### src/rtl/pwm_pkg.sv
// Shared types and helpers for the multi-channel signed PWM.
// Widths are fixed per instance; MAX_W bounds the package-level helpers.
package pwm_pkg;

    localparam int unsigned MAX_W = 16;

    typedef enum logic {
        EDGE   = 1'b0,
        CENTER = 1'b1
    } pwm_mode_e;

    // Widest signed duty word; instances narrow it to their own W.
    typedef logic signed [MAX_W-1:0] duty_max_t;

    // Map a raw unsigned half-period onto the legal range 1..2^(w-1).
    function automatic logic [MAX_W-1:0] clamp_half(input logic [MAX_W-1:0] raw,
                                                    input int unsigned      w);
        logic [MAX_W-1:0] lim;
        lim = MAX_W'(1) << (w - 1);
        if (raw == '0) begin
            return MAX_W'(1);
        end else if (raw > lim) begin
            return lim;
        end else begin
            return raw;
        end
    endfunction

endpackage

### src/rtl/pwm_carrier.sv
// Shared signed carrier counter: edge or center aligned, active half-period and mode
// reload only at the period boundary or while disabled.
module pwm_carrier
    import pwm_pkg::*;
#(
    parameter int unsigned W = 8
) (
    input  logic                clk,
    input  logic                rst,
    input  logic                en,
    input  logic [W-1:0]        half_next,
    input  logic                mode_next,
    output logic signed [W-1:0] cnt,
    output logic [W-1:0]        half_act,
    output logic                mode_act,
    output logic                boundary
);

    localparam logic [W-1:0] HalfRst = {1'b1, {(W-1){1'b0}}};

    logic signed [W-1:0] cnt_q, cnt_d;
    logic                dir_q, dir_d;  // 1 = counting down (center mode only)
    logic [W-1:0]        half_q, half_d;
    pwm_mode_e           mode_q, mode_d;

    logic signed [W-1:0] top_val;
    logic signed [W-1:0] bot_val;
    logic signed [W-1:0] start_val;

    always_ff @(posedge clk or posedge rst) begin
        if (rst) begin
            cnt_q  <= $signed(HalfRst);
            dir_q  <= 1'b0;
            half_q <= HalfRst;
            mode_q <= EDGE;
        end else begin
            cnt_q  <= cnt_d;
            dir_q  <= dir_d;
            half_q <= half_d;
            mode_q <= mode_d;
        end
    end

    always_comb begin
        top_val   = $signed(half_q - W'(1));
        bot_val   = $signed(W'(1) - half_q);
        start_val = $signed(W'(0) - half_next);

        // H=1 in center mode degenerates to the same two-step sequence as edge mode.
        if (!en) begin
            boundary = 1'b0;
        end else if (mode_q == EDGE || half_q == W'(1)) begin
            boundary = (cnt_q == top_val);
        end else begin
            boundary = dir_q && (cnt_q == bot_val);
        end
    end

    always_comb begin
        cnt_d  = cnt_q;
        dir_d  = dir_q;
        half_d = half_q;
        mode_d = mode_q;
        if (!en || boundary) begin
            half_d = half_next;
            mode_d = pwm_mode_e'(mode_next);
            cnt_d  = start_val;
            dir_d  = 1'b0;
        end else if (mode_q == CENTER && !dir_q && cnt_q == top_val) begin
            dir_d = 1'b1;
            cnt_d = cnt_q - W'(1);
        end else if (dir_q) begin
            cnt_d = cnt_q - W'(1);
        end else begin
            cnt_d = cnt_q + W'(1);
        end
    end

    assign cnt      = cnt_q;
    assign half_act = half_q;
    assign mode_act = mode_q;

endmodule

### src/rtl/pwm_signed_multi.sv
// Multi-channel signed-compare PWM: double-buffered duty and carrier configuration,
// one shared carrier, registered outputs.
module pwm_signed_multi
    import pwm_pkg::*;
#(
    parameter  int unsigned CH  = 4,
    parameter  int unsigned W   = 8,
    localparam int unsigned ChW = (CH > 1) ? $clog2(CH) : 1
) (
    input  logic                clk,
    input  logic                rst,
    input  logic                en,
    input  logic                cfg_wr,
    input  logic [W-1:0]        cfg_half,
    input  logic                cfg_mode,
    input  logic                wr_en,
    input  logic [ChW-1:0]      wr_ch,
    input  logic signed [W-1:0] wr_data,
    output logic [CH-1:0]       pwm,
    output logic                co,
    output logic                upd
);

    typedef logic signed [W-1:0] duty_t;

    localparam logic [W-1:0] HalfRst = {1'b1, {(W-1){1'b0}}};
    localparam duty_t        DutyRst = $signed(HalfRst);

    duty_t duty_sh_q  [CH];
    duty_t duty_sh_d  [CH];
    duty_t duty_act_q [CH];
    duty_t duty_act_d [CH];

    logic [W-1:0]     half_sh_q, half_sh_d;
    logic             mode_sh_q, mode_sh_d;
    logic [MAX_W-1:0] half_clamped;

    logic signed [W-1:0] cnt;
    logic [W-1:0]        half_act;
    logic                mode_act;
    logic                boundary;
    logic                load;
    logic                differ;
    logic [CH-1:0]       pwm_d;
    logic                upd_d;

    pwm_carrier #(
        .W (W)
    ) u_carrier (
        .clk       (clk),
        .rst       (rst),
        .en        (en),
        .half_next (half_sh_d),
        .mode_next (mode_sh_d),
        .cnt       (cnt),
        .half_act  (half_act),
        .mode_act  (mode_act),
        .boundary  (boundary)
    );

    // Active set follows shadow at every boundary and continuously while disabled.
    assign load = boundary || !en;
    assign co   = boundary;

    always_comb begin
        half_clamped = clamp_half(MAX_W'(cfg_half), W);
        half_sh_d    = cfg_wr ? half_clamped[W-1:0] : half_sh_q;
        mode_sh_d    = cfg_wr ? cfg_mode : mode_sh_q;
    end

    // Shadow next-values feed the active load, giving write-through on a boundary.
    always_comb begin
        differ = (half_sh_d != half_act) || (mode_sh_d != mode_act);
        for (int i = 0; i < CH; i++) begin
            duty_sh_d[i]  = (wr_en && wr_ch == ChW'(i)) ? wr_data : duty_sh_q[i];
            duty_act_d[i] = load ? duty_sh_d[i] : duty_act_q[i];
            pwm_d[i]      = en && (duty_act_q[i] > cnt);
            if (duty_sh_d[i] != duty_act_q[i]) begin
                differ = 1'b1;
            end
        end
        upd_d = boundary && differ;
    end

    always_ff @(posedge clk or posedge rst) begin
        if (rst) begin
            half_sh_q <= HalfRst;
            mode_sh_q <= 1'b0;
            pwm       <= '0;
            upd       <= 1'b0;
            for (int i = 0; i < CH; i++) begin
                duty_sh_q[i]  <= DutyRst;
                duty_act_q[i] <= DutyRst;
            end
        end else begin
            half_sh_q <= half_sh_d;
            mode_sh_q <= mode_sh_d;
            pwm       <= pwm_d;
            upd       <= upd_d;
            for (int i = 0; i < CH; i++) begin
                duty_sh_q[i]  <= duty_sh_d[i];
                duty_act_q[i] <= duty_act_d[i];
            end
        end
    end

endmodule
### config.mk
export PLATFORM = asap7
export DESIGN_NAME = pwm_signed_multi
export DESIGN_NICKNAME = d
export VERILOG_FILES = /design/src/rtl/pwm_pkg.sv /design/src/rtl/pwm_carrier.sv /design/src/rtl/pwm_signed_multi.sv
export SDC_FILE = /design/constraint.sdc
export NUM_CORES = 1
export LEC_CHECK = 0
export BUFFER_PORTS_ARGS = -buffer_cell BUFx2_ASAP7_75t_R
export CAP_MARGIN = 25
export CORE_AREA = 1 1 19.2 19.4
export CORNER = TC
export CTS_CLUSTER_DIAMETER = 10
export DETAILED_ROUTE_END_ITERATION = 6
export DIE_AREA = 0 0 20.2 20.4
export SETUP_SLACK_MARGIN = 50.0
export SLEW_MARGIN = 0
export SYNTH_ARGS = -nofsm -noshare
export SYNTH_HDL_FRONTEND = slang
export SYNTH_SLANG_ARGS = --single-unit
### constraint.sdc
# times in ps, capacitances in fF
create_clock -name clk -period 855 [get_ports clk]
set_clock_uncertainty 5 [all_clocks]
set_input_delay 128.25 -clock clk [delete_from_list [all_inputs] [get_ports clk]]
set_output_delay 128.25 -clock clk [all_outputs]
set_load 3 [all_outputs]
==> results, run 1 <==
- The flow ran to the end, and the final reports show no timing, DRC or antenna violations.
- The sum of negative setup slack is 0 ps.
- The number of DRC markers after the initial detailed-route iteration is 175.
- The cell with the most instances after synthesis is DFFASRHQNx1.
- Dividing total power by cell area gives a power density of 4120 nW/um^2.
- The biggest area contributor in the post-synthesis netlist is DFFASRHQNx1.
- The via count of the first global-routing pass came to 5016.
- The number of vias in the routed layout is 5655.
- Synthesis instantiated 37 different standard cells from the library.
- The clock net sink count is 96.
- Setup slack on the worst reg-to-reg path comes out at 332 ps.
- Setup repair after global routing left no endpoint under its margin.
- The count of buffers added by post-CTS timing repair for setup is 0.
- The final setup violation count is 0.
- The share of the Yosys chip area taken by registers is 0.415.
- After global routing the overflow that remains totals 0.
- The number of placed instances, taps included, is 810.
- For this configuration, the core starts out at a cell density of 0.267.
- Max-cap violations in this run came to 0.
- The count of TritonRoute iterations in the first routing pass is 4.
- Of the total synthesized cell area, the portion taken by full adders, half adders and majority gates is 0.0239.
- VDD sags by at most 0.774 mV.
- The highest clock rate is 1790 MHz.
- From synthesis to final layout, the design area changed by 7.35%.
- After clock tree synthesis, the clock-pin slew on the worst setup and hold paths is 28 ps.
- The number of buffers added to fix hold violations after cts is 0.
- The detail-routed net length per standard cell is 2.18 um.
- The critical path arrival is 426 ps.
- The aggregate routed wire length is 1.80 mm.
- The M3 layer wire length in the routed design is 896 um.
- Of the total synthesized cell area, the portion taken by AND, OR, NAND and NOR gates is 0.190.
- The post-synthesis async set-or-reset flop share is 1.00.
- In this run the vertical extent of the chip is 20.4 um.
- The biggest cell delay along the critical path is 105 ps.
- The largest family of logic cells by synthesized area is simple AND/OR/NAND/NOR gates.
- The top-level port count is 30.
- The number of H-tree levels is 3.
- The antenna violation net count after detailed routing is 0.
- The length in cells of the worst reg-to-reg path is 8.
- STA classifies the critical path endpoint as an output port.
- The total M4 wirelength after detailed routing is 112 um.
- The hold violation total from the final report came to 0.
- The critical path goes through AND4x1 -> AND3x1 -> XNOR2x2 -> OR3x1 -> OA21x2 -> NOR2x1 -> BUFx2.
- The post-route standard cell area excluding fillers is 94.2 um^2.
- The headroom to the max-slew limit is 0.362.
- Buffers placed on the I/O ports in this run total 29.
- The hold-critical path endpoint is duty_sh_q[7].
- The mean instance size in the synthesized netlist is 0.142 um^2.
- Synthesis handed over a netlist of 617 instances.
- The clock passes through at most 2 buffers.
- The max-slew violation count was 0.
- The worst setup path is launched from a register.
- The core footprint is 328 um^2.
- The die outline area is 412 um^2.
- The clock reaches the later pin of the worst-skew pair after 67 ps.
- By startpoint and endpoint, the worst setup path is classified as register to output port.
- In the post-synthesis netlist, the biggest area contributors are DFFASRHQNx1 41%, OA21x2 7.0%, XNOR2x2 6.4%.
- The length of routed wiring on M2 is 746 um.
- After clock tree synthesis, the repair step resized 0 gates.
- Among cell families on the critical path, the largest total delay comes from simple AND/OR/NAND/NOR gates.
- The post-synth design cell area is 87.7 um^2.
- By count the netlist is led by 96 x DFFASRHQNx1, 60 x OA21x2, 55 x INVx1.
- The main flop type after synthesis is DFFASRHQNx1.
- The hold path startpoint is duty_sh_q[7].
- The number of antenna diodes in the final layout is 0.
- STA puts the critical path data required time at 722 ps.
- The leakage component of the power is 0.0565 uW.
- The number of storage elements in the synthesis netlist is 96.
- The standard cell area after detailed placement is 92.6 um^2.
- The largest fanout on the critical path is 12.
- The initialized floorplan defines 67 standard-cell rows.
- The largest individual stage delay along the critical path comes from the cell DFFASRHQNx1.
- The fraction of the mapped netlist area in compound gates is 0.179.
- At the end of the flow, the number of nets in the layout was 711.
- The fraction of synthesized cell area taken by the top area cell type is 0.415.
- Once routing completed, OpenROAD measured the worst setup slack at 296 ps.
- The endpoint identified for the worst register-to-register timing path is u_carrier.half_act[3].
- The final instance count without filler cells is 825.
- The startpoint of the most critical register-to-register path is u_carrier.half_act[1].
- The fraction of synthesized cell area in xor and xnor cells is 0.100.
- Entering global routing, the biggest net connects 79 pins.
- The total routing usage reported by global routing is 0.0542.
- The instance count along the most critical hold path is 2.
- The shortest clock period the worst path allows after layout is 559 ps.
- Of the cells placed in the final design, the portion with a size suffix greater than 1 is 0.300.
- The number of clock buffers inserted by TritonCTS is 9.
- The number of buffers and inverters on the critical path is 1.
- The number of vias per cell is 6.85.
- The Yosys warning count is 1.
- The global placement routability congestion is 0.573.
- The TritonCTS clock tree is built.
- The DRC violation count after routing is 0.
- The HPWL after detailed placement is 1.32 mm.
- The type of the worst min-delay path is register to register.
- The period utilization is 0.654.
- The overall die width is 20.2 um.
- Clock tree synthesis selected as its root buffer the cell BUFx4.
- The slew of the pin with the lowest slew margin is 204 ps.
- The global-route wire length before repair is 2.76 mm.
- The worst slack at placement is 328 ps.
## routing by layer
layer | GRT usage | part of all wire
M2 | 0.130 | 0.41
M3 | 0.108 | 0.50
M4 | 0.0107 | 0.062
M5 | 0.0154 | 0.023
M6 | 0 | 0
M7 | 0 | 0
## report_power, final
group	internal [uW]	switching [uW]
Clock	31.1	43.8
Combinational	80.2	67.4
Sequential	139	26.4
## per-stage QoR
stage	power (uW)	hold WS (ps)	util
2_1_floorplan	307	65.0	-
3_3_place_gp	316	68.6	0.282
3_5_place_dp	316	68.9	0.282
4_1_cts	390	68.3	0.287
5_1_grt	402	70.4	0.287
6_report	388	68.5	0.287
## sequential cells by signal, summed over array words and instances, names as in the netlist
| signal | flops |
|---|---|
| pwm | 4 |
| duty_sh_q | 32 |
| u_carrier.dir_q | 1 |
| u_carrier.cnt | 8 |
| half_sh_q | 8 |
| u_carrier.half_act | 8 |
| mode_sh_q | 1 |
| upd | 1 |
| u_carrier.mode_act | 1 |
| duty_act_q | 32 |
## cell families (layout without fill, tap and decap cells)
kind of cell | after synthesis | count (layout)
AO/OA/AOI/OAI | 149 | 149
flip-flops | 96 | 96
XOR/XNOR | 54 | 54
AND/OR/NAND/NOR | 178 | 178
adder cells (fa/ha/maj) | 16 | 16
other | 1 | 96
buffers and inverters | 123 | 102
## how the worst max path moves through the flow
stage,from,cells past startpoint,slack (ps),end
global placement,u_carrier.cnt[4],8,334,duty_act_q[1]
floorplan,rst,1,338,duty_act_q[15]
detailed placement,u_carrier.cnt[4],8,328,u_carrier.half_act[0]
finish,u_carrier.half_act[1],7,296,co
global route,u_carrier.half_act[1],7,280,co
CTS,u_carrier.cnt[4],7,294,co
## worst register-to-register path, delay by kind of cell, from the launching register on
kind / cells / stage delay, ps
AND/OR/NAND/NOR: 4 / 198
AO/OA/AOI/OAI: 2 / 79
buffers and inverters: 1 / 85
XOR/XNOR: 1 / 36
flip-flops: 1 / 105
## cell type report
| cell class | instances | area (um^2) |
|---|---|---|
| multi-input combinational | 397 | 43.3 |
| timing repair buffer | 30 | 2.20 |
| fill | 1511 | 234 |
| inverter | 57 | 2.55 |
| tie | 96 | 4.20 |
| tap | 134 | 3.91 |
| sequential | 96 | 36.4 |
| clock inverter | 2 | 0.160 |
| clock buffer | 13 | 1.44 |
## cell usage in the layout, fill, tap and decap left out, types with 2 or more instances in the layout
cell type / n
AND2x2: 10
AND3x1: 15
AND4x1: 3
AND5x1: 2
AO21x1: 51
AO21x2: 3
AO221x1: 6
AO222x2: 4
AO22x1: 4
AO32x1: 3
AOI21x1: 10
BUFx2: 31
BUFx4: 9
DFFASRHQNx1: 96
INVx1: 54
INVx2: 2
INVx3: 2
MAJx2: 16
NAND2x1: 49
NAND3x1: 3
NOR2x1: 36
NOR3x1: 2
OA211x2: 2
OA21x2: 60
OA22x2: 3
OAI22x1: 2
OR2x2: 14
OR3x1: 16
OR4x1: 15
OR5x1: 11
TIEHIx1: 96
XNOR2x1: 10
XNOR2x2: 35
XOR2x2: 9
No activity file was read; power rests on OpenSTA's default activity.
==> run 2, diff against run 1 <==
- clock period: 855 -> 580 ps (I/O delays scaled with it)
==> run 2 against run 1 <==
Via count is 0.64% higher. Combinational power up 52%. First-iteration DRC count down 47%. Largest power group unchanged. Sequential power rose by 45%. Worst setup slack worse by 230 ps. Global-route usage decreased by 0.086 points. Clock-buffer cell count did not move. Die area unchanged. Core utilization is 0.38 points higher. Power increased by 50%.
==> results, run 2 (same netlist as run 1, synthesis figures left out) <==
- The flow ran to the end, and the final reports show no timing, DRC or antenna violations.
- The overall die width is 20.2 um.
- Dividing the detail-routed wire length by the instance count gives 2.13 um.
- The leakage component of the power is 0.0581 uW.
- The type of the worst min-delay path is input pin to register.
- STA puts the critical path data arrival time at 418 ps.
- Clock tree synthesis found a total of 96 sinks.
- The largest buffer count on any clock path is 2.
- The highest clock rate is 1960 MHz.
- The via count of the first global-routing pass is 5011.
- The share of cells above drive strength 1 is 0.311.
- The count of standard-cell rows is 67.
- The global placement routability congestion is 0.554.
- In this run the tool buffered the top-level ports with 29 buffer cells.
- The later pin in the worst-skew pair is clocked with a latency of 69 ps.
- For this block, the initial DRC count from the detailed router was 92.
- The max-slew violation count is 0.
- The diode insertion count for antenna repair is 0.
- The core region is 328 um^2.
- In the final layout, the registers with the most flip-flops are duty_act_q x32, duty_sh_q x32.
- Among cell families on the critical path, the largest total delay comes from simple AND/OR/NAND/NOR gates.
- The remaining global-route overflow is 0.
- The largest individual stage delay along the critical path comes from the cell DFFASRHQNx1.
- The hold violation total from the final report came to 0.
- The TritonCTS clock tree is built.
- In this run, CTS created clock tree buffers numbering 9.
- The antenna violation net count after detailed routing is 0.
- The cell at the root of the clock tree is BUFx4.
- Post-CTS timing repair inserted 0 buffers for setup.
- The number of vias per cell is 6.81.
- The final layout contains 721 nets.
- Adding up every negative setup slack in the final design gives 0 ps.
- Leaving out fill and tap cells, the most frequent cells in the layout are 96 x DFFASRHQNx1, 96 x TIEHIx1, 60 x OA21x2.
- The total routing usage reported by global routing is 0.0533.
- The post-placement cell count is 814.
- For this design, the CTS-stage hold fixing added 0 buffers.
- The pin count of the biggest net entering global routing is 55.
- Of all nets on the critical path, the largest fanout is 12.
- The initial utilization of the core area, before any placement, comes to 0.267.
- The worst pin sits at a relative slew slack of 0.306.
- For this block, the routed nets add up to 1.78 mm of wire.
- The overall power of the completed layout is 581 uW.
- The number of vias in the routed layout is 5691.
- The path type of the worst setup path is register to output port.
- The critical path goes through XNOR2x1 -> OR5x1 -> OA211x2 -> OR5x1 -> OA21x2 -> NOR2x1 -> BUFx2.
- For this design the top-level I/O count stands at 30.
- The number of cells upsized or downsized after cts is 0.
- The final setup violation count is 0.
- Summed over all nets, wire length on M4 after detailed routing comes to 126 um.
- Max-cap violations in this run came to 0.
- Before antenna repair, the detailed router went through 4 iterations.
- The worst-case IR drop observed on VDD is 1.23 mV.
- The slew of the pin with the lowest slew margin is 222 ps.
- The critical path buffer and inverter count is 1.
- The smallest clock period supported by the final layout is computed as 510 ps.
- STA classifies the critical path endpoint as an output port.
- The number of fill cells in the layout is 1485.
- The first global-routing pass estimated 2.72 mm of wire.
- The period utilization is 0.879.
- Setup repair after global routing left no endpoint under its margin.
- The startpoint type of the worst setup path is a register.
- The final core area utilization is 0.291.
- The die outline height is 20.4 um.
- The final instance count without filler cells is 836.
- The die outline area is 412 um^2.
- Clock-pin slew was measured on the worst setup and hold paths at 27 ps.
- The biggest cell delay along the critical path is 91 ps.
- For this block, wires on M2 add up to 720 um.
- The DRC violation count after routing is 0.
- The number of H-tree levels is 3.
- The required time of the critical path is 488 ps.
- Detailed placement finished with a half-perimeter wire length of 1.34 mm.
- The cell type with the highest occurrence count on the critical path is OR5x1.
- The highest metal layer carrying signal wires in the routed design is M5.
- From synthesis to final layout, the design area changed by 8.76%.
- Wire segments on M3 add up to 891 um in the final route.
- For this design the ratio of total power to cell area is 6090 nW/um^2.
## run 2: changes by cell type in the layout (fill, tap and decap cells not counted), sizes merged
cell / change
INV: +1
BUF: +10
## run 2: cell type report
type | instances | area (um^2) | share of cell area
Multi-Input combinational cell | 397 | 43.3 | 0.454
Sequential cell | 96 | 36.4 | 0.381
Tie cell | 96 | 4.20 | 0.0440
Tap cell | 134 | 3.91 | 0.0410
Timing Repair Buffer | 40 | 3.31 | 0.0347
Inverter | 57 | 2.55 | 0.0267
Clock buffer | 13 | 1.44 | 0.0151
Clock inverter | 3 | 0.292 | 0.00306
## run 2: power breakdown
part           leakage (uW)  switching (uW)  internal, uW  total [uW]
logic                0.0388             104           122         225
clock network       0.00211            68.1          47.4         115
registers            0.0172            34.7           205         240
total                0.0581             206           374         581
## run 2: metrics by stage
stage                     setup slack, ps  hold WS, ps  area (um^2)
after floorplan                       105         65.0         91.9
after global placement                113         68.1         93.0
after detailed placement              107         68.8         93.0
after CTS                            57.3         34.8         94.8
after global routing                 53.0         32.2         95.4
final                                70.3         38.7         95.4
## run 2: final timing paths
| kind | from | to | slack [ps] | cells after the start |
|---|---|---|---|---|
| max | u_carrier.half_act[4] | co | 70 | 7 |
| min | cfg_mode | mode_sh_q | 39 | 2 |
| max reg2reg | u_carrier.half_act[4] | duty_act_q[18] | 115 | 9 |
| min in group asynchronous | rst | u_carrier.dir_q | 42 | 2 |
| max in group asynchronous | rst | duty_sh_q[4] | 389 | 3 |
| min reg2reg | duty_sh_q[24] | duty_sh_q[24] | 68 | 2 |
## run 2: layer usage
layer  vias up  GRT usage
M5           0     0.0155
M4          34     0.0110
M7           -          0
M6           0          0
M3         254      0.108
M2        3309      0.125
M1        2094          -
==> run 3, diff against run 2 <==
- ABC_AREA: not set -> 1
- CORE_AREA: 1 1 19.2 19.4 -> 1 1 20.7 20.9
- DIE_AREA: 0 0 20.2 20.4 -> 0 0 21.7 21.9
==> run 3 against run 2 <==
Die area rose by 15%. Register-to-register slack better by 6 ps. Sequential cell count is the same. Largest power group is now combinational cells.
==> results, run 3 <==
- The run finished with clean final reports.
- By area the synthesized netlist is led by DFFASRHQNx1 35%, NAND2x1 14%, OAI21x1 7.9%.
- The die covers 475 um^2.
- The worst vdd rail ir drop is 1.29 mV.
- In this run the deepest clock path goes through 2 buffers.
- The fraction of the mapped netlist area in compound gates is 0.198.
- In the global route stage, overall resource usage came out at 0.0556.
- Dividing the detail-routed wire length by the instance count gives 2.10 um.
- Of the post-synthesis cell area, the dominant cell type holds 0.351.
- In the layout the commonest cells are 162 x NAND2x1, 96 x DFFASRHQNx1, 96 x TIEHIx1.
- The total overflow left after global routing is 0.
- The DRC violation count after routing is 0.
- Of the total power, registers draw 0.357.
- The number of antenna diodes in the final layout is 0.
- The cell with the most instances after synthesis is NAND2x1.
- In the global route stage, M3 resource usage came out at 0.109.
- Dividing the detail-routed via count by the number of cells gives 6.38.
- The pin count of the biggest net entering global routing is 55.
- Setup repair after global routing left no endpoint under its margin.
- The total power divided by cell area is 6100 nW/um^2.
- Relative to the synthesized area, the layout overhead comes to 8.04%.
- In the global route stage, M4 resource usage came out at 0.0128.
- The slowest stage of the critical path belongs to the cell DFFASRHQNx1.
- The count of TritonRoute iterations in the first routing pass is 3.
- The number of placed instances, taps included, is 979.
- The routing usage on M2 is 0.136.
- After clock tree synthesis, the clock-pin slew on the worst setup and hold paths is 27 ps.
- The floorplan has 73 rows.
- The largest single stage delay on the critical path is 97 ps.
- From left edge to right edge, the die measures 21.7 um.
- The die is 21.9 um tall.
- The area of the multi-input gates is 58.6 um^2.
- The post-synthesis async set-or-reset flop share is 1.00.
- The most critical setup path has its startpoint at u_carrier.half_act[0].
- In the final layout, flip-flops and latches occupy 36.4 um^2.
- The clock drives 96 sinks.
- Of the total power, the share spent switching nets is 0.440.
- The sum of negative setup slack is 0 ps.
- Of the available clock period, the critical path in the final layout requires 0.868.
- The mean instance size in the synthesized netlist is 0.139 um^2.
- The number of buffers added to fix hold violations after cts is 0.
- Of all nets on the critical path, the largest fanout is 7.
- The antenna violation net count after detailed routing is 0.
- The number of storage elements in the synthesis netlist is 96.
- STA classifies the critical path startpoint as a register.
- After synthesis, the netlist uses 41 different library cells.
- The count of buffers inserted at the top-level ports is 29.
- The filler cells instantiated in the layout total 1822.
- The number of max-cap violations is 0.
- The share of total power dissipated in combinational logic is 0.477.
- Buffers inserted during clock tree synthesis total 9.
- By startpoint and endpoint, the worst setup path is classified as register to output port.
- For this run, the number of Yosys warnings is 1.
- The highest clock rate is 1990 MHz.
- The worst-case register-to-register setup slack is 121 ps.
- The total area inside the core boundary comes to 387 um^2.
- The max-slew violation count is 0.
- The startpoint identified for the worst register-to-register timing path is u_carrier.cnt[4].
- Of the total power, the clock network draws 0.166.
- The critical path arrival is 411 ps.
- The TritonCTS clock tree is built.
- Among all flip-flop cells after synthesis, the most frequent one is DFFASRHQNx1.
- The slew of the pin with the lowest slew margin is 190 ps.
- The leakage component of the power is 0.0659 uW.
- Clock latency on the worst-skew pair, taken at its later pin, is 69 ps.
- The worst register-to-register path has a depth of 10.
- The fraction of synthesized cell area in xor and xnor cells is 0.0826.
- The headroom to the max-slew limit is 0.407.
- Synthesis produced 747 cells.
- The HPWL after detailed placement is 1.65 mm.
- The global-route wire length before repair is 3.32 mm.
- The worst hold path belongs to the class input pin to asynchronous set/reset pin.
- The kind of end point of the critical path is an output port.
- In the final design database the tool counted 873 nets.
- In the final layout, the registers with the most flip-flops are duty_act_q x32, duty_sh_q x32.
- The detailed router placed 6374 vias in this run.
- The initial utilization of the core area, before any placement, comes to 0.267.
- The net switching power of the design is 300 uW.
- The hold violation total from the final report is 0.
- The register area share after synthesis is 0.351.
- Setup violations remaining at the end of the flow were counted as 0.
- The number of H-tree levels is 3.
- The required time of the critical path is 488 ps.
- The commonest cells after synthesis are 162 x NAND2x1, 96 x DFFASRHQNx1, 83 x NOR2x1.
- The final instance count without filler cells is 999.
- The simple-gate portion of the synthesized area is 0.286.
- The largest family of logic cells by synthesized area is simple AND/OR/NAND/NOR gates.
- The shortest clock period the worst path allows after layout is 503 ps.
- The internal portion of the total power is 382 uW.
- The fraction of the mapped netlist area in adder cells is 0.
- After global routing, the most crowded layer is M2.
- The cell type with the highest occurrence count on the critical path is NAND2x1.
- The top-level port count is 30.
- The via count of the first global-routing pass is 5869.
- Traced cell by cell, the critical path runs through NAND2x2 -> NOR3x2 -> NAND2x1 -> XOR2x1 -> NOR2x2 -> NAND3x2 -> NAND2x1 -> NAND2x1 -> INVx1 -> BUFx2.
- The top cell type by total area after synthesis is DFFASRHQNx1.
- The aggregate routed wire length is 2.10 mm.
- The leading cell type in the layout, fill and taps excluded is NAND2x1.
- The detailed router finished its first iteration with 116 violations.
- In the final layout, the share of cells above drive strength 1 is 0.177.
- The cell area that synthesis handed to floorplanning was 104 um^2.
- The cell sitting at the root of the clock tree is a BUFx4.
- The global placement routability congestion is 0.559.
## run 3: final timing paths
kind / endpoint
worst max-delay path: co
worst min-delay path: mode_sh_q
worst max register to register: duty_act_q[3]
worst min register to register: duty_sh_q[8]
max in group asynchronous: duty_act_q[6]
min in group clk: pwm[0]
## run 3: power groups by stage
stage	Sequential (uW)	Clock [uW]	Combinational [uW]
floorplan	228	0	319
global placement	251	0	321
detailed placement	252	0	322
CTS	247	116	323
global route	247	123	344
finish	244	113	326
## run 3: kinds of logic after synthesis
group                     after synthesis
buffers and inverters                 118
AOI/OAI and AO/OA                     171
other                                   1
and+or+nand+nor                       308
DFF                                    96
xor gates and xnor gates               53
## run 3: per-stage QoR
| stage | worst slack, ps | power, uW | hold slack, ps | utilization | area [um^2] |
|---|---|---|---|---|---|
| after floorplan | 105 | 547 | 51.5 | - | 108 |
| after global placement | 119 | 572 | 53.5 | 0.283 | 110 |
| after detailed placement | 116 | 574 | 54.0 | 0.283 | 110 |
| after CTS | 54.7 | 686 | 35.7 | 0.287 | 111 |
| after global routing | 51.4 | 713 | 30.8 | 0.289 | 112 |
| final | 76.7 | 683 | 34.0 | 0.289 | 112 |
## run 3: per-layer routing
layer  vias to the layer above  routed length (um)  part of all wire
M3                         235                1020              0.49
M6                           0                   0                 0
M1                        2466                   -                 -
M2                        3640                 911              0.43
M4                          33                 120             0.057
M7                           -                   0                 0
M5                           0                  43             0.021
## run 3: worst max-delay path: cells and delay by family, from the launching register on
kind | cells | cell delay, ps
xor+xnor | 1 | 32
flops | 1 | 97
buf+inv | 2 | 37
simple gates | 7 | 174
## run 3: timing repair
action	CTS	global route
endpoints found under the setup margin	0	1
gates resized for setup	0	0
setup buffers	0	5
## run 3: cell type report
cell class / instances / area share
sequential: 96 / 0.325
multi-input combinational: 532 / 0.524
tap: 146 / 0.0381
clock buffer: 11 / 0.0116
clock inverter: 4 / 0.00300
tie: 96 / 0.0375
timing repair buffer: 40 / 0.0301
inverter: 74 / 0.0304
